This design was run with a modified .lib file in place of the original IHP SG13G2 PDK's. Gate delays, capacitances and power were changed (see the excerpt below), so these are not the results of the original IHP SG13G2. The PDK's .lef, .gds and wire RC files are unchanged.

[src/rtl/spi_slave_rx.sv]
`default_nettype none
// ============================================================================
// Module   : spi_slave_rx
// Brief    : SPI mode-0 LSB-first byte receiver, oversampled into the local
//            clock domain, with a one-byte valid/ready holding register.
// Revision : 1.0
// ============================================================================
module spi_slave_rx #(
  parameter int SYNC_STAGES = 2
) (
  input  logic       SPI_RX_module_clk,
  input  logic       SPI_RX_module_rst_n,
  input  logic       SPI_CLK,
  input  logic       SPI_CS,
  input  logic       SPI_RX,
  output logic [7:0] data_receive,
  output logic       data_valid,
  input  logic       data_ready,
  output logic       overrun,
  output logic       frame_error,
  output logic       busy
);

  typedef enum logic [0:0] {
    ST_IDLE = 1'b0,
    ST_RECV = 1'b1
  } state_t;

  logic [SYNC_STAGES-1:0] clk_sync_q;
  logic [SYNC_STAGES-1:0] cs_sync_q;
  logic [SYNC_STAGES-1:0] rx_sync_q;
  logic                   clk_dly_q;
  logic                   cs_dly_q;

  state_t     state_q, state_d;
  logic [2:0] bit_cnt_q, bit_cnt_d;
  logic [7:0] shreg_q, shreg_d;
  logic [7:0] data_q, data_d;
  logic       valid_q, valid_d;
  logic       overrun_q, overrun_d;
  logic       ferr_q, ferr_d;

  logic       w_s_clk, w_s_cs, w_s_rx;
  logic       w_clk_rise, w_cs_fall, w_cs_rise;
  logic       w_byte_done;
  logic [7:0] w_assembled;

  // All three pins share the same depth so data stays aligned with its clock edge
  always_ff @(posedge SPI_RX_module_clk or negedge SPI_RX_module_rst_n) begin
    if (!SPI_RX_module_rst_n) begin
      clk_sync_q <= '0;
      cs_sync_q  <= '1;
      rx_sync_q  <= '0;
      clk_dly_q  <= 1'b0;
      cs_dly_q   <= 1'b1;
    end else begin
      clk_sync_q <= {clk_sync_q[SYNC_STAGES-2:0], SPI_CLK};
      cs_sync_q  <= {cs_sync_q[SYNC_STAGES-2:0], SPI_CS};
      rx_sync_q  <= {rx_sync_q[SYNC_STAGES-2:0], SPI_RX};
      clk_dly_q  <= clk_sync_q[SYNC_STAGES-1];
      cs_dly_q   <= cs_sync_q[SYNC_STAGES-1];
    end
  end

  assign w_s_clk     = clk_sync_q[SYNC_STAGES-1];
  assign w_s_cs      = cs_sync_q[SYNC_STAGES-1];
  assign w_s_rx      = rx_sync_q[SYNC_STAGES-1];
  assign w_clk_rise  = w_s_clk & ~clk_dly_q;
  assign w_cs_fall   = ~w_s_cs & cs_dly_q;
  assign w_cs_rise   = w_s_cs & ~cs_dly_q;
  assign w_assembled = {w_s_rx, shreg_q[7:1]};

  always_comb begin
    state_d     = state_q;
    bit_cnt_d   = bit_cnt_q;
    shreg_d     = shreg_q;
    data_d      = data_q;
    valid_d     = valid_q;
    overrun_d   = 1'b0;
    ferr_d      = 1'b0;
    w_byte_done = 1'b0;

    if (valid_q && data_ready) begin
      valid_d = 1'b0;
    end

    case (state_q)
      ST_IDLE: begin
        if (w_cs_fall) begin
          state_d   = ST_RECV;
          bit_cnt_d = 3'd0;
          shreg_d   = 8'h00;
        end
      end
      ST_RECV: begin
        if (w_clk_rise) begin
          shreg_d     = w_assembled;
          bit_cnt_d   = bit_cnt_q + 3'd1;
          w_byte_done = (bit_cnt_q == 3'd7);
        end
        // CS rule sees the post-shift count, so an 8th bit coinciding with CS rise is a clean byte
        if (w_cs_rise) begin
          state_d   = ST_IDLE;
          ferr_d    = (bit_cnt_d != 3'd0);
          bit_cnt_d = 3'd0;
          shreg_d   = 8'h00;
        end
      end
      default: state_d = ST_IDLE;
    endcase

    if (w_byte_done) begin
      if (!valid_q || data_ready) begin
        data_d  = w_assembled;
        valid_d = 1'b1;
      end else begin
        overrun_d = 1'b1;
      end
    end
  end

  always_ff @(posedge SPI_RX_module_clk or negedge SPI_RX_module_rst_n) begin
    if (!SPI_RX_module_rst_n) begin
      state_q   <= ST_IDLE;
      bit_cnt_q <= 3'd0;
      shreg_q   <= 8'h00;
      data_q    <= 8'h00;
      valid_q   <= 1'b0;
      overrun_q <= 1'b0;
      ferr_q    <= 1'b0;
    end else begin
      state_q   <= state_d;
      bit_cnt_q <= bit_cnt_d;
      shreg_q   <= shreg_d;
      data_q    <= data_d;
      valid_q   <= valid_d;
      overrun_q <= overrun_d;
      ferr_q    <= ferr_d;
    end
  end

  assign data_receive = data_q;
  assign data_valid   = valid_q;
  assign overrun      = overrun_q;
  assign frame_error  = ferr_q;
  assign busy         = (state_q == ST_RECV);

endmodule
`default_nettype wire
[config.mk]
export PLATFORM = ihp-sg13g2
export DESIGN_NAME = spi_slave_rx
export DESIGN_NICKNAME = d
export VERILOG_FILES = /design/src/rtl/spi_slave_rx.sv
export SDC_FILE = /design/constraint.sdc
export NUM_CORES = 1
export LEC_CHECK = 0
export BUFFER_PORTS_ARGS = -buffer_cell sg13g2_buf_2
export CAP_MARGIN = 20
export CORE_MARGIN = 17
export CORE_UTILIZATION = 37
export CTS_BUF_LIST = sg13g2_buf_4 sg13g2_buf_8
export CTS_CLUSTER_DIAMETER = 200
export CTS_CLUSTER_SIZE = 7
export DETAILED_ROUTE_END_ITERATION = 10
export LIB_FILES = /design/modified/sg13g2_stdcell_typ_1p20V_25C.lib
export PLACE_DENSITY = 0.56
export SYNTH_ARGS = -nofsm -noshare
export SYNTH_HDL_FRONTEND = slang
export SYNTH_SLANG_ARGS = --single-unit
[constraint.sdc]
create_clock -name SPI_RX_module_clk -period 1.1 [get_ports SPI_RX_module_clk]
set_clock_uncertainty 0.15 [all_clocks]
set_input_delay 0.22 -clock SPI_RX_module_clk [delete_from_list [all_inputs] [get_ports SPI_RX_module_clk]]
set_output_delay 0.22 -clock SPI_RX_module_clk [all_outputs]
set_load 0.05 [all_outputs]
[ihp-sg13g2_excerpts/config.mk]
# Excerpt of ihp-sg13g2/config.mk
# A value set with ?= is a default, which the design's own settings replace.
export DONT_USE_CELLS += \
sg13g2_lgcp_1 \
sg13g2_sighold \
sg13g2_slgcp_1 \
sg13g2_dfrbp_2
export IO_PLACER_V ?= Metal2
export IO_PLACER_H ?= Metal3
export CORE_MARGIN ?= 17.5
export PLACE_DENSITY ?= 0.65
export MIN_ROUTING_LAYER    ?= Metal2
export MAX_ROUTING_LAYER    ?= Metal5
[ihp-sg13g2_excerpts/tech.lef]
# Excerpt of ihp-sg13g2/lef/sg13g2_tech.lef
LAYER Metal1
  TYPE ROUTING ;
  DIRECTION HORIZONTAL ;
  PITCH 0.42 ;
  WIDTH 0.16 ;
END Metal1
LAYER Metal2
  TYPE ROUTING ;
  DIRECTION VERTICAL ;
  PITCH 0.48 ;
  WIDTH 0.20 ;
END Metal2
LAYER Metal3
  TYPE ROUTING ;
  DIRECTION HORIZONTAL ;
  PITCH 0.42 ;
  WIDTH 0.20 ;
END Metal3
LAYER Metal4
  TYPE ROUTING ;
  DIRECTION VERTICAL ;
  PITCH 0.48 ;
  WIDTH 0.20 ;
END Metal4
LAYER Metal5
  TYPE ROUTING ;
  DIRECTION HORIZONTAL ;
  PITCH 0.42 ;
  WIDTH 0.20 ;
END Metal5
# Excerpt of ihp-sg13g2/lef/sg13g2_stdcell.lef
SITE CoreSite
  CLASS CORE ;
  SIZE 0.48 BY 3.78 ;
END CoreSite
[ihp-sg13g2_excerpts/setRC.tcl]
# Excerpt of ihp-sg13g2/setRC.tcl
# Resistance in kohm and capacitance in pF, per um of wire. Final timing uses extracted values instead.
set_layer_rc -layer Metal2 -resistance 2.53519E-03 -capacitance 1.69121E-04
set_layer_rc -layer Metal3 -resistance 1.54329E-03 -capacitance 1.82832E-04
set_layer_rc -layer Metal4 -resistance 6.31424E-04 -capacitance 1.66454E-04
set_layer_rc -layer Metal5 -resistance 6.84051E-04 -capacitance 8.57431E-05
set_wire_rc -signal -resistance 2.07259E-03 -capacitance 1.73072E-04
set_wire_rc -clock -resistance 2.48603E-03 -capacitance 1.44812E-04
[ihp-sg13g2_excerpts/modified/cells.lib]
/* Modified .lib (not the original IHP SG13G2 values) */
/* Excerpt of the modified library that the flow read. Cells: for some kinds of gate, the type with
   the most total area after synthesis (run 1). Some cells of the worst setup path after layout (run
   1) are included. Some of that path's arcs have their delay table, with only the index points near
   the path's slews and loads. The other tables are samples, cut to their first index points. Other
   cells, attributes and tables are omitted. */
/* /design/modified/sg13g2_stdcell_typ_1p20V_25C.lib (modified) */
library (sg13g2_stdcell_typ_1p20V_25C) {
  delay_model : table_lookup;
  capacitive_load_unit (1,pf);
  leakage_power_unit : "1pW";
  time_unit : "1ns";
  voltage_unit : "1V";
  nom_voltage : 1.2;
  power_lut_template (POWER_7x7ds1) {
    variable_1 : input_transition_time;
    variable_2 : total_output_net_capacitance;
  }
  lu_table_template (TIMING_DELAY_7x7ds1) {
    variable_1 : input_net_transition;
    variable_2 : total_output_net_capacitance;
  }
  power_lut_template (passive_POWER_7x1ds1) {
    variable_1 : input_transition_time;
  }
  cell (sg13g2_a221oi_1) {
    area : 14.5152;
    cell_leakage_power : 157.856;
    pin (Y) {
      direction : "output";
      function : "!((A1*A2)+(B1*B2)+C1)";
      timing () {
        related_pin : "A1";
        timing_sense : negative_unate;
        timing_type : combinational;
        cell_rise (TIMING_DELAY_7x7ds1) {
          index_1 ("0.0186, 0.0966");
          index_2 ("0.001, 0.0234, 0.039");
          values ( \
            "0.0843641, 0.242807, 0.351488", \
            "0.106758, 0.266862, 0.375813" \
          );
        }
      }
      internal_power () {
        related_pin : "C1";
        rise_power (POWER_7x7ds1) {
          index_1 ("0.0186, 0.0966");
          index_2 ("0.001, 0.0234, 0.039");
          values ( \
            "0.00284555, 0.00308414, 0.00308493", \
            "0.00273615, 0.00290166, 0.00292807" \
          );
        }
      }
    }
    pin (A1) {
      direction : "input";
      capacitance : 0.00311488;
    }
    pin (A2) {
      direction : "input";
      capacitance : 0.00315259;
    }
    pin (B1) {
      direction : "input";
      capacitance : 0.00307076;
    }
    pin (B2) {
      direction : "input";
      capacitance : 0.00317162;
    }
    pin (C1) {
      direction : "input";
      capacitance : 0.0029987;
    }
  }
  cell (sg13g2_and3_1) {
    area : 12.7008;
    cell_leakage_power : 263.992;
    pin (X) {
      direction : "output";
      function : "(A*B*C)";
      timing () {
        related_pin : "A";
        timing_sense : positive_unate;
        timing_type : combinational;
        cell_rise (TIMING_DELAY_7x7ds1) {
          index_1 ("0.0186, 0.0966, 0.174");
          index_2 ("0.001, 0.0234, 0.039");
          values ( \
            "0.0961934, 0.177094, 0.224134", \
            "0.130219, 0.211665, 0.259014", \
            "0.154988, 0.238077, 0.285449" \
          );
        }
      }
    }
    pin (A) {
      direction : "input";
      capacitance : 0.00245965;
    }
    pin (B) {
      direction : "input";
      capacitance : 0.00243898;
    }
    pin (C) {
      direction : "input";
      capacitance : 0.00244681;
    }
  }
  cell (sg13g2_buf_1) {
    area : 7.2576;
    cell_leakage_power : 196.364;
    pin (X) {
      direction : "output";
      function : "A";
    }
    pin (A) {
      direction : "input";
      capacitance : 0.00337245;
    }
  }
  cell (sg13g2_buf_8) {
    area : 23.5872;
    pin (X) {
      direction : "output";
      function : "A";
      timing () {
        related_pin : "A";
        timing_sense : positive_unate;
        timing_type : combinational;
        cell_rise (TIMING_DELAY_7x7ds1) {
          index_1 ("0.0186, 0.0966");
          index_2 ("0.001, 0.1872");
          values ( \
            "0.0614574, 0.141582", \
            "0.103046, 0.184465" \
          );
        }
      }
    }
    pin (A) {
      direction : "input";
      capacitance : 0.012763;
    }
  }
  cell (sg13g2_dfrbpq_1) {
    area : 48.9888;
    cell_leakage_power : 678.986;
    pin (Q) {
      direction : "output";
      function : "IQ";
    }
    pin (CLK) {
      direction : "input";
      capacitance : 0.00271429;
      internal_power () {
        rise_power (passive_POWER_7x1ds1) {
          index_1 ("0.0186, 0.0966");
          values ( \
            "0.0101631, 0.00980766" \
          );
        }
      }
    }
    pin (D) {
      direction : "input";
      capacitance : 0.00139123;
    }
    pin (RESET_B) {
      direction : "input";
      capacitance : 0.00498493;
    }
    ff (IQ,IQN) {
      clear : "RESET_B'";
      clocked_on : "CLK";
      next_state : "D";
    }
  }
  cell (sg13g2_dfrbpq_2) {
    area : 50.8032;
    pin (Q) {
      direction : "output";
      function : "IQ";
      timing () {
        related_pin : "CLK";
        timing_sense : non_unate;
        timing_type : rising_edge;
        cell_rise (TIMING_DELAY_7x7ds1) {
          index_1 ("0.0186, 0.0966");
          index_2 ("0.001, 0.0468, 0.078");
          values ( \
            "0.140682, 0.200966, 0.237555", \
            "0.172224, 0.232499, 0.269061" \
          );
        }
      }
    }
    pin (CLK) {
      direction : "input";
      capacitance : 0.00272348;
    }
    pin (D) {
      direction : "input";
      capacitance : 0.00139481;
    }
    pin (RESET_B) {
      direction : "input";
      capacitance : 0.00502811;
    }
    ff (IQ,IQN) {
      clear : "RESET_B'";
      clocked_on : "CLK";
      next_state : "D";
    }
  }
  cell (sg13g2_inv_1) {
    area : 5.4432;
    cell_leakage_power : 102.065;
    pin (Y) {
      direction : "output";
      function : "!(A)";
      timing () {
        related_pin : "A";
        timing_sense : negative_unate;
        timing_type : combinational;
        cell_rise (TIMING_DELAY_7x7ds1) {
          index_1 ("0.0186, 0.0966");
          index_2 ("0.001, 0.0234, 0.039");
          values ( \
            "0.0183026, 0.0755582, 0.114042", \
            "0.0354517, 0.113367, 0.153384" \
          );
        }
      }
    }
    pin (A) {
      direction : "input";
      capacitance : 0.0041578;
    }
  }
  cell (sg13g2_mux2_1) {
    area : 18.144;
    cell_leakage_power : 408.923;
    pin (X) {
      direction : "output";
      function : "(!S*A0)+(S*A1)";
      timing () {
        related_pin : "A0";
        timing_sense : positive_unate;
        timing_type : combinational;
        cell_rise (TIMING_DELAY_7x7ds1) {
          index_1 ("0.0186, 0.0966, 0.174");
          index_2 ("0.001, 0.0234");
          values ( \
            "0.0824283, 0.156109", \
            "0.119481, 0.193509", \
            "0.144695, 0.219655" \
          );
        }
      }
      internal_power () {
        related_pin : "S";
        rise_power (POWER_7x7ds1) {
          index_1 ("0.0186, 0.0966, 0.174");
          index_2 ("0.001, 0.0234, 0.039");
          values ( \
            "0.00608144, 0.00633644, 0.00635486", \
            "0.00602024, 0.00626231, 0.00630144", \
            "0.00599933, 0.00619397, 0.00623524" \
          );
        }
      }
    }
    pin (A0) {
      direction : "input";
      capacitance : 0.00319763;
    }
    pin (A1) {
      direction : "input";
      capacitance : 0.0033173;
    }
    pin (S) {
      direction : "input";
      capacitance : 0.00580786;
    }
  }
  cell (sg13g2_nand2_1) {
    area : 7.2576;
    cell_leakage_power : 121.868;
    pin (Y) {
      direction : "output";
      function : "!(A*B)";
      timing () {
        related_pin : "A";
        timing_sense : negative_unate;
        timing_type : combinational;
        cell_rise (TIMING_DELAY_7x7ds1) {
          index_1 ("0.0186, 0.0966, 0.174");
          index_2 ("0.001, 0.0234, 0.039");
          values ( \
            "0.0220365, 0.0842545, 0.126193", \
            "0.0423944, 0.125628, 0.169062", \
            "0.0525539, 0.158409, 0.207031" \
          );
        }
      }
    }
    pin (A) {
      direction : "input";
      capacitance : 0.00297251;
    }
    pin (B) {
      direction : "input";
      capacitance : 0.00306746;
    }
  }
  cell (sg13g2_nor4_1) {
    area : 10.8864;
    cell_leakage_power : 131.686;
    pin (Y) {
      direction : "output";
      function : "!(A+B+C+D)";
      timing () {
        related_pin : "A";
        timing_sense : negative_unate;
        timing_type : combinational;
        cell_rise (TIMING_DELAY_7x7ds1) {
          index_1 ("0.0186, 0.0966, 0.174");
          index_2 ("0.001, 0.0234");
          values ( \
            "0.0764742, 0.252517", \
            "0.0931663, 0.269724", \
            "0.104288, 0.282468" \
          );
        }
      }
    }
    pin (A) {
      direction : "input";
      capacitance : 0.00430092;
    }
    pin (B) {
      direction : "input";
      capacitance : 0.00432432;
    }
    pin (C) {
      direction : "input";
      capacitance : 0.00428016;
    }
    pin (D) {
      direction : "input";
      capacitance : 0.00407893;
    }
  }
  cell (sg13g2_o21ai_1) {
    area : 9.072;
    cell_leakage_power : 102.578;
    pin (Y) {
      direction : "output";
      function : "!((A1+A2)*B1)";
      timing () {
        related_pin : "A1";
        timing_sense : negative_unate;
        timing_type : combinational;
        cell_rise (TIMING_DELAY_7x7ds1) {
          index_1 ("0.0186, 0.0966");
          index_2 ("0.001, 0.0234, 0.039");
          values ( \
            "0.0862255, 0.288479, 0.426969", \
            "0.122999, 0.330281, 0.469137" \
          );
        }
      }
    }
    pin (A1) {
      direction : "input";
      capacitance : 0.00445045;
    }
    pin (A2) {
      direction : "input";
      capacitance : 0.00440959;
    }
    pin (B1) {
      direction : "input";
      capacitance : 0.00423671;
    }
  }
  cell (sg13g2_or2_2) {
    area : 10.8864;
    cell_leakage_power : 228.642;
    pin (X) {
      direction : "output";
      function : "(A+B)";
      timing () {
        related_pin : "A";
        timing_sense : positive_unate;
        timing_type : combinational;
        cell_rise (TIMING_DELAY_7x7ds1) {
          index_1 ("0.0186, 0.0966, 0.174");
          index_2 ("0.001, 0.0468");
          values ( \
            "0.0446069, 0.0925853", \
            "0.0724417, 0.120935", \
            "0.0914563, 0.141385" \
          );
        }
      }
    }
    pin (A) {
      direction : "input";
      capacitance : 0.00255433;
    }
    pin (B) {
      direction : "input";
      capacitance : 0.00237498;
    }
  }
}
# results with the modified .lib
; ---- The excerpt's cells in the synthesized netlist (run 1)
[synth_cells_by_type]
columns = lib_cell, n, area_um2
row1 = dfrbpq_1, 30, 1469.7
row2 = mux2_1, 8, 145.2
row3 = a221oi_1, 8, 116.1
row4 = o21ai_1, 8, 72.6
row5 = inv_1, 10, 54.4
row6 = nand2_1, 5, 36.3
row7 = nor4_1, 3, 32.7
row8 = buf_1, 3, 21.8
row9 = and3_1, 1, 12.7
row10 = or2_2, 1, 10.9
row11 = types not in the excerpt (10), 21, 208.7
row12 = total, 98, 2180.9

; ---- Worst setup path after layout (run 1), arc by arc
; Extracted parasitics: loads include the wires, and delays are computed at the effective capacitance, not at the whole load.
[layout_path_start]
path_type = register to output
launch_clk_at_ns = 0.2629
[layout_arcs]
columns = lib_cell, pins, edge_in_out, input_wire_delay_ns, input_transition_ns, load_pF, cell_delay_ns
row1 = dfrbpq_2, CLK -> Q, rise -> rise, 0.0000, 0.0386, 0.0384, 0.1976
row2 = buf_8, A -> X, rise -> rise, 0.0005, 0.0739, 0.0376, 0.1068
row3 = buf_8, A -> X, rise -> rise, 0.0003, 0.0366, 0.0520, 0.0927
[layout_path_end]
arrival_ns = 0.6616
t_required_ns = 0.7300
path_slack_ns = 0.0684

# results with the modified .lib
==> results.yml, run 1 <==
floorplan:
  initial_core_util_pct: 39.8
  io_pins: 18
  rows: 19
  nWellTaps: 0
  die_w_um: 111
  core_um2: 5480
  die_area_um2: 12300
  die-height_um: 111
synthesis:
  synth_area_um2: 2180
  synth_nets: 104
  synth.top_cell.area_share_pct: 67.4
  synth_area_leaders: "dfrbpq_1 (67%), mux2_1 (6.7%), a221oi_1 (5.3%)"
  ys_ff_latch: 30
  yosysWarningCount: 1
  synth_seq_area_share_pct: 67.4
  ys_types: 20
  syn_area_per_cell_um2: 22.3
  synth_cells: 98
  yosysTopAreaCell: "dfrbpq_1"
power_and_ir_drop:
  p_leak_nw: 324
  pwr-share-seq_pct: 67.9
  p_int_mw: 1.74
  p_switching_mw: 0.440
  ir_drop_v: 0.00391
  clkPwrFrac_pct: 25.1
  switching_share_pct: 20.2
  power.density_nw_per_um2: 819
  combPwrFrac_pct: 7.0
drt:
  vias: 817
  route.detailed.drc: 0
  vias_per_cell: 5.79
  drtAntennaViolNets: 0
  drt-pass1-iter-count: 4
  wl_um: 3370
  avgRoutedWirePerCell_um: 23.9
  drt_iter0_markers: 36
worst_hold_path:
  holdPathEnd: "rx_sync_q[1]"
  whs_path_depth: 0
  worstHoldStart: "rx_sync_q[0]"
  hold_class: "flip-flop to flip-flop"
timing:
  hold_violations: 0
  period_share_pct: 93.8
  drv_fanout: 0
  setup_viol: 0
  finalMaxSlewViolations: 0
  hold_ws_ns: 0.0137
  setup_tns_ns: 0
  max_freq_mhz: 969
  rsz0062_at_grt: "false"
  slew_headroom_pct: 89.9
  tightestPinTransition_ns: 0.254
  finalCriticalPeriod_ns: 1.03
layout:
  diodes: 0
  area_growth_pct: 22.0
  layout_common_cells: "dfrbpq_1 (29), buf_2 (18), inv_1 (17), buf_4 (9)"
  drive_above_1_share_pct: 24.1
  layout_commonest_cell: "dfrbpq_1"
  final_nets: 142
critical_path:
  r2r-start: "clk_dly_q"
  startpoint_type: "flip-flop"
  critPathRequiredTime_ns: 0.73
  r2r_cells: 4
  cp_max_fo: 6
  r2r_slack_ns: 0.08
  worstPathArrival_ns: 0.66
  regToRegEndpoint: "data_receive[2]"
  crit_path_end_kind: "primary output"
  critPathKind: "flip-flop to primary output"
clocking:
  h-tree-depth: 3
  cts_tree: "built"
  cts_buffer_depth: 2
  clk_latency_ns: 0.27
  cts_setup_buffers: 0
  cts_sinks: 30
  clk_pin_slew_worst_paths_ns: 0.04
  cts_buffers: 9
  cts_root_buf: "buf_4"
job:
  drv_cap: 0
grt:
  grt_usage_pct: 4.38
  grt_max_degree: 9
  use_metal3_pct: 6.81
  grt_pass1_wl_um: 5520
  grtUsagemetal2_pct: 11.3
  busiest_layer: "Metal2"
  grt_overflow: 0
  grt_pass1_vias: 889
  grtUsagemetal4_pct: 0
  antenna_found_initial: 0
placed_design:
  place.gp.congestion: 0.458
  io_buffers: 17
  dp_hpwl_um: 2390
status:
  status: "complete, no violations"
-- critical path, cell delays in order, from the launching register on --
cell	delay (ns)
dfrbpq_2	0.20
buf_8	0.11
buf_8	0.09
-- state kept, by name (all words and copies together) (netlist names) --
signal        count
bit_cnt_q         3
busy              1
clk_dly_q         1
clk_sync_q        2
cs_dly_q          1
cs_sync_q         2
data_receive      8
data_valid        1
frame_error       1
overrun           1
rx_sync_q         2
shreg_q           7
-- how the worst max path moves through the flow --
stage | cells past startpoint | slack (ns) | end | from
CTS | 2 | 0.02 | busy | busy
global route | 2 | 0.02 | busy | busy
finish | 2 | 0.07 | busy | busy
detailed placement | 4 | 0.08 | data_receive[2] | bit_cnt_q[0]
global placement | 4 | 0.11 | data_receive[6] | bit_cnt_q[0]
floorplan | 4 | 0.01 | data_receive[0] | bit_cnt_q[0]
-- cells in the mapped netlist, drive strengths merged --
library cell  instances
dfrbpq               30
inv                  10
a221oi                8
mux2                  8
o21ai                 8
a21oi                 5
nand2                 5
buf                   4
nand2b                4
nor4                  4
nor2                  3
nor2b                 2
nor3                  2
and2                  1
and3                  1
nand3b                1
nand4                 1
or2                   1
-- power by group through the flow --
stage | registers, mW | logic (mW) | clock network, mW
floorplan | 1.50 | 0.0761 | 0
CTS | 1.48 | 0.151 | 0.566
detailed placement | 1.50 | 0.135 | 0
global route | 1.49 | 0.172 | 0.620
finish | 1.48 | 0.153 | 0.548
global placement | 1.49 | 0.130 | 0
-- timing repair --
item / 4_1_cts / 5_1_grt
endpoints found under the setup margin: 1 / 1
hold endpoints to repair: 4 / 0
hold buffers: 4 / 0
gates resized for setup: 4 / 1
-- metrics by stage --
stage          cell area (um^2)  util [%]  setup WS [ns]  power [mW]  instances
6_report                   2660      48.6         0.0684        2.18        141
3_3_place_gp               2400      43.7          0.107        1.62        121
4_1_cts                    2650      48.4         0.0213        2.20        141
2_1_floorplan              2190         -         0.0118        1.58         98
3_5_place_dp               2400      43.7         0.0800        1.63        121
5_1_grt                    2660      48.6         0.0174        2.28        141
-- metal layers --
layer   routed length [um]  vias up
Metal3                1410        7
Metal5                   0        -
Metal1                   -      455
Metal2                1950      355
Metal4                  15        0
-- logic make-up after synthesis --
logic type             Yosys count  synth area share [%]
DFF                             30                  67.4
AOI/OAI and AO/OA               21                  10.7
and+or+nand+nor                 25                  11.1
buffers and inverters           14                  4.16
muxes                            8                  6.66
-- layout make-up --
cell class | instances | area [um^2]
fill | 317 | 2820
clock inverter | 7 | 38.1
inverter | 10 | 54.4
clock buffer | 9 | 131
timing repair buffer | 31 | 343
sequential | 30 | 1470
multi-input combinational | 54 | 624
(Power assumes the default switching activity.)
==> inputs of run 2 (changes only) <==
--- a/config.mk
+++ b/config.mk
@@ -15,6 +15,7 @@
 export DETAILED_ROUTE_END_ITERATION = 10
 export LIB_FILES = /design/modified/sg13g2_stdcell_typ_1p20V_25C.lib
 export PLACE_DENSITY = 0.56
+export SETUP_SLACK_MARGIN = 0.5
 export SYNTH_ARGS = -nofsm -noshare
 export SYNTH_HDL_FRONTEND = slang
 export SYNTH_SLANG_ARGS = --single-unit
# results with the modified .lib
==> run 2 against run 1 <==
Compared with the run above: the flow now finishes with violations (negative hold slack); final area grew 15%; die area stayed put; sequential share of layout area decreased by 6.3 points; critical path type is now flip-flop to flip-flop; global-route usage barely moved; first-iteration DRC count increased by 140%; wire length rose by 15%; highest routed layer unchanged; largest power group unchanged; sequential power about the same; critical path depth grew 2; power grew 2.2%; utilization rose by 7.2 points; final cell count is 7.8% higher; non-clock buffer count up 12.
==> results.yml, run 2 (same netlist as run 1, synthesis figures left out) <==
layout:
  area_growth_pct: 40.1
  layout_common_cells: "buf_8 (19), inv_1 (16), dfrbpq_2 (15), dfrbpq_1 (15)"
  largest_reg_flops: 8
  diodes: 0
  utilization_pct: 55.7
  final_nets: 154
  layout_commonest_cell: "buf_8"
  final_cells: 152
  drive_above_1_share_pct: 46.7
timing:
  drv_fanout: 0
  hold_ws_ns: -0.113
  setup_tns_ns: 0
  tightestPinTransition_ns: 0.175
  slew_headroom_pct: 93.0
  period_share_pct: 98.3
  hold_violations: 4
  max_freq_mhz: 925
  setup_viol: 0
  worst_slack_ns: 0.0187
  rsz0062_at_grt: "true"
  finalCriticalPeriod_ns: 1.08
  finalMaxSlewViolations: 0
clocking:
  cts_buffers: 9
  cts_root_buf: "buf_4"
  clk_latency_ns: 0.27
  cts_buffer_depth: 2
  cts_tree: "built"
  h-tree-depth: 3
  cts_sinks: 30
  clk_pin_slew_worst_paths_ns: 0.05
placed_design:
  place_inst: 121
  place.gp.congestion: 0.471
  dp_hpwl_um: 2270
  io_buffers: 17
  place_ws_ns: 0.0999
power_and_ir_drop:
  pwr-share-seq_pct: 66.7
  p_total_mw: 2.23
  power.density_nw_per_um2: 730
  p_int_mw: 1.77
  clkPwrFrac_pct: 24.4
  ir_drop_v: 0.00544
  p_switching_mw: 0.464
  switching_share_pct: 20.8
  p_leak_nw: 303
  combPwrFrac_pct: 8.9
critical_path:
  critPathRequiredTime_ns: 1.12
  worstPathCellList: "nand3b_1, nor4_2, buf_8, mux2_1"
  cpPeakStageDelay_ns: 0.19
  critPathTopFamily: "simple AND/OR/NAND/NOR gates"
  cp_slowest_cell: "nand3b_1"
  r2r_slack_ns: 0.02
  critPathKind: "flip-flop to flip-flop"
  worstPathArrival_ns: 1.10
  path_buf_inv: 1
  r2r_cells: 4
  cp_max_fo: 8
  crit_path_end_kind: "flip-flop"
  regToRegEndpoint: "data_receive[3]"
  r2r-start: "clk_dly_q"
  startpoint_type: "flip-flop"
grt:
  grt_max_degree: 9
  grt_pass1_wl_um: 5560
  grt_usage_pct: 4.39
  antenna_found_initial: 0
  grt_overflow: 0
  grt_pass1_vias: 925
status:
  violations: "negative hold slack"
  status: "complete, but fails checks"
drt:
  vias: 905
  drt_iter0_markers: 86
  wl_um: 3870
  vias_per_cell: 5.95
  drt-pass1-iter-count: 4
  drtAntennaViolNets: 0
  metal2_length_um: 2180
  avgRoutedWirePerCell_um: 25.4
  route.detailed.drc: 0
  metal3_length_um: 1550
  wl_metal4_um: 147
floorplan:
  nWellTaps: 0
  rows: 19
  die_w_um: 111
  core_um2: 5480
  initial_core_util_pct: 39.8
  io_pins: 18
  die-height_um: 111
  die_area_um2: 12300
job:
  drv_cap: 0
worst_hold_path:
  whs_path_depth: 1
  holdPathEnd: "clk_sync_q[0]"
  worstHoldStart: "SPI_CLK"
  hold_class: "input pin to flip-flop"
## run 2: changes by cell type in the layout (fill, tap and decap cells not counted), moves of 4 or more
| cell | before | now |
|---|---|---|
| dfrbpq_2 | 1 | 15 |
| dfrbpq_1 | 29 | 15 |
| buf_8 | 3 | 19 |
| dlygate4sd3_1 | 4 | 0 |
| buf_2 | 18 | 11 |
| buf_1 | 6 | 11 |
## run 2: layer usage
layer	GRT usage (%)	share of wire, %	vias to the layer above
Metal1	-	-	475
Metal2	11.1	56	405
Metal3	6.92	40	25
Metal4	0	3.8	0
Metal5	0	0	-
## run 2: worst max-delay path by stage
stage | from | endpoint | slack (ns) | cells after the start
floorplan | clk_dly_q | data_receive[0] | 0.02 | 4
global placement | clk_sync_q[1] | data_receive[4] | 0.12 | 4
detailed placement | clk_sync_q[1] | data_receive[2] | 0.1 | 4
CTS | busy | busy | 0.08 | 1
global route | clk_dly_q | data_receive[6] | -0.02 | 4
finish | clk_dly_q | data_receive[3] | 0.02 | 4
## run 2: power by group through the flow
stage,Sequential (mW),Clock [mW],Combinational (mW)
after CTS,1.49,0.561,0.154
final,1.49,0.545,0.198
after global placement,1.50,0,0.141
after floorplan,1.50,0,0.0879
after global routing,1.49,0.617,0.215
after detailed placement,1.50,0,0.143
## run 2: cell type report
class / instances / area, um^2
Clock buffer: 9 / 131
Sequential cell: 30 / 1500
Clock inverter: 6 / 32.7
Fill cell: 288 / 2430
Multi-Input combinational cell: 54 / 684
Inverter: 10 / 54.4
Timing Repair Buffer: 43 / 657
## run 2: through the flow
step,hold slack [ns],area (um^2)
6_report,-0.113,3060
5_1_grt,-0.140,3060
2_1_floorplan,0.00346,2260
3_3_place_gp,0.00405,2480
4_1_cts,-0.122,2880
3_5_place_dp,0.00544,2480
## run 2: worst register-to-register path, delay by kind of cell (launching register included)
family                 cells  stage delay (ns)
muxes                      1             0.17
buffers and inverters      1             0.15
and+or+nand+nor            2             0.35
DFF                        1             0.16
## run 2: timing repair
action	CTS	global route
setup buffers	7	9
hold endpoints to repair	4	4
gates cloned	0	0
gates resized for setup	28	24
pin swaps	1	7
endpoints found under the setup margin	42	37
==> inputs of run 3 (changes only) <==
--- a/config.mk
+++ b/config.mk
@@ -8,13 +8,13 @@
 export BUFFER_PORTS_ARGS = -buffer_cell sg13g2_buf_2
 export CAP_MARGIN = 20
 export CORE_MARGIN = 17
-export CORE_UTILIZATION = 37
+export CORE_UTILIZATION = 51
 export CTS_BUF_LIST = sg13g2_buf_4 sg13g2_buf_8
 export CTS_CLUSTER_DIAMETER = 200
 export CTS_CLUSTER_SIZE = 7
 export DETAILED_ROUTE_END_ITERATION = 10
 export LIB_FILES = /design/modified/sg13g2_stdcell_typ_1p20V_25C.lib
-export PLACE_DENSITY = 0.56
+export PLACE_DENSITY = 0.75
 export SETUP_SLACK_MARGIN = 0.5
 export SYNTH_ARGS = -nofsm -noshare
 export SYNTH_HDL_FRONTEND = slang
# results with the modified .lib
==> run 3 against run 2 <==
Compared with the run above: the run still ends with negative hold slack unresolved; non-clock buffer count rose by 4; clock-buffer cell count did not move; global-route usage grew 1.3 points; sequential power is essentially flat; register-to-register slack gained 0.07 ns; setup slack improved by 0.070 ns; final cell count grew 2.0%; final area decreased by 0.77%; fmax grew 6.9%; wire length shrank 2.1%; critical endpoint is now data_receive[6].
==> results.yml, run 3 (same netlist as run 1, synthesis figures left out) <==
status:
  status: "complete, but fails checks"
  violations: "negative hold slack"
worst_hold_path:
  whs_path_depth: 1
  hold_class: "input pin to flip-flop"
timing:
  worst_slack_ns: 0.0883
  setup_tns_ns: 0
  finalMaxSlewViolations: 0
  period_share_pct: 92.0
  tightestPinTransition_ns: 0.208
  max_freq_mhz: 988
  slew_headroom_pct: 91.7
  finalCriticalPeriod_ns: 1.01
  setup_viol: 0
  hold_ws_ns: -0.107
  rsz0062_at_grt: "true"
  drv_fanout: 0
  hold_violations: 3
critical_path:
  crit_end: "data_receive[6]"
  critPathRequiredTime_ns: 1.11
  cp_max_fo: 8
  startpoint_type: "flip-flop"
  critPathKind: "flip-flop to flip-flop"
  r2r_cells: 4
  crit_path_end_kind: "flip-flop"
  worstPathArrival_ns: 1.03
  regToRegEndpoint: "data_receive[6]"
  cp-startpoint: "clk_sync_q[1]"
  r2r-start: "clk_sync_q[1]"
  r2r_slack_ns: 0.09
power_and_ir_drop:
  p_total_mw: 2.22
  ir_drop_v: 0.00544
  p_leak_nw: 138
  power.density_nw_per_um2: 734
clocking:
  clk_latency_ns: 0.26
  cts_sinks: 30
  cts_buffers: 9
  cts_tree: "built"
  cts_buffer_depth: 2
  cts_root_buf: "buf_4"
  h-tree-depth: 3
  clk_pin_slew_worst_paths_ns: 0.04
drt:
  drt_iter0_markers: 63
  wl_metal4_um: 204
  vias_per_cell: 6.21
  metal3_length_um: 1590
  metal2_length_um: 1980
  vias: 962
  route.detailed.drc: 0
  drtAntennaViolNets: 0
  avgRoutedWirePerCell_um: 24.4
  drt-pass1-iter-count: 4
  wl_um: 3790
floorplan:
  die_area_um2: 9880
  rows: 16
  nWellTaps: 0
  initial_core_util_pct: 55.6
  die-height_um: 99.4
  die_w_um: 99.4
  io_pins: 18
  core_um2: 3920
job:
  drv_cap: 0
placed_design:
  place.gp.congestion: 0.458
  place_ws_ns: 0.0832
  dp_hpwl_um: 2480
  io_buffers: 17
layout:
  utilization_pct: 77.4
  area_growth_pct: 39.0
  diodes: 0
  layout_commonest_cell: "buf_1"
  drive_above_1_share_pct: 41.3
  layout_common_cells: "buf_1 (16), inv_1 (15), dfrbpq_2 (15), dfrbpq_1 (15), buf_8 (15)"
  largest_reg_flops: 8
  final_nets: 158
grt:
  grt_pass1_vias: 928
  antenna_found_initial: 0
  grt_pass1_wl_um: 5800
  grt_overflow: 0
  grt_max_degree: 9
  grt_usage_pct: 5.66
## run 3: cell types whose count changed in the layout (fill, tap and decap cells not counted), moves of 2 or more
cell    delta
nor3_1     +2
buf_8      -4
buf_2      +2
buf_1      +5
nor3_2     -2
## run 3: worst min-delay path by stage
| stage | start | to | slack (ns) |
|---|---|---|---|
| after detailed placement | clk_sync_q[0] | clk_sync_q[1] | 0.007 |
| after global routing | SPI_CLK | clk_sync_q[0] | -0.13 |
| after CTS | SPI_CLK | clk_sync_q[0] | -0.12 |
| after floorplan | clk_sync_q[0] | clk_sync_q[1] | 0.003 |
| final | SPI_CLK | clk_sync_q[0] | -0.11 |
| after global placement | clk_sync_q[0] | clk_sync_q[1] | 0.005 |
## run 3: worst max-delay path, cell delays in order, from the launching register on
cell,delay [ns]
dfrbpq_2,0.18
nand3b_1,0.14
nor4_2,0.13
buf_8,0.14
mux2_1,0.17
## run 3: where the power goes
group / total (mW) / switching [mW] / internal (mW)
registers: 1.48 / 0.0417 / 1.44
clock network: 0.528 / 0.286 / 0.242
logic: 0.213 / 0.127 / 0.0860
total: 2.22 / 0.454 / 1.77
## run 3: layout make-up
type	instances	area [um^2]
clock buffers	9	131
inverters	10	54.4
repair buffers	47	662
fillers	146	887
clock inverters	5	27.2
flip-flops and latches	30	1500
multi-input cells	54	660
## run 3: per-stage QoR
step	hold slack [ns]	cell area, um^2	instances
6_report	-0.107	3030	155
5_1_grt	-0.133	3030	155
3_3_place_gp	0.00468	2450	123
3_5_place_dp	0.00740	2450	123
2_1_floorplan	0.00346	2260	98
4_1_cts	-0.116	2920	150
## run 3: timing repair
item / in CTS / in global routing
pin swaps: 10 / 2
setup endpoints to repair: 42 / 40
hold endpoints to repair: 4 / 4
setup buffers: 13 / 5
gates resized for setup: 37 / 10
## run 3: per-layer routing
layer   GRT usage (%)  part of all wire (%)  up-vias
Metal3           8.94                    42       40
Metal5              0                  0.32        -
Metal2           14.0                    52      437
Metal4          0.403                   5.4        2
Metal1              -                     -      483
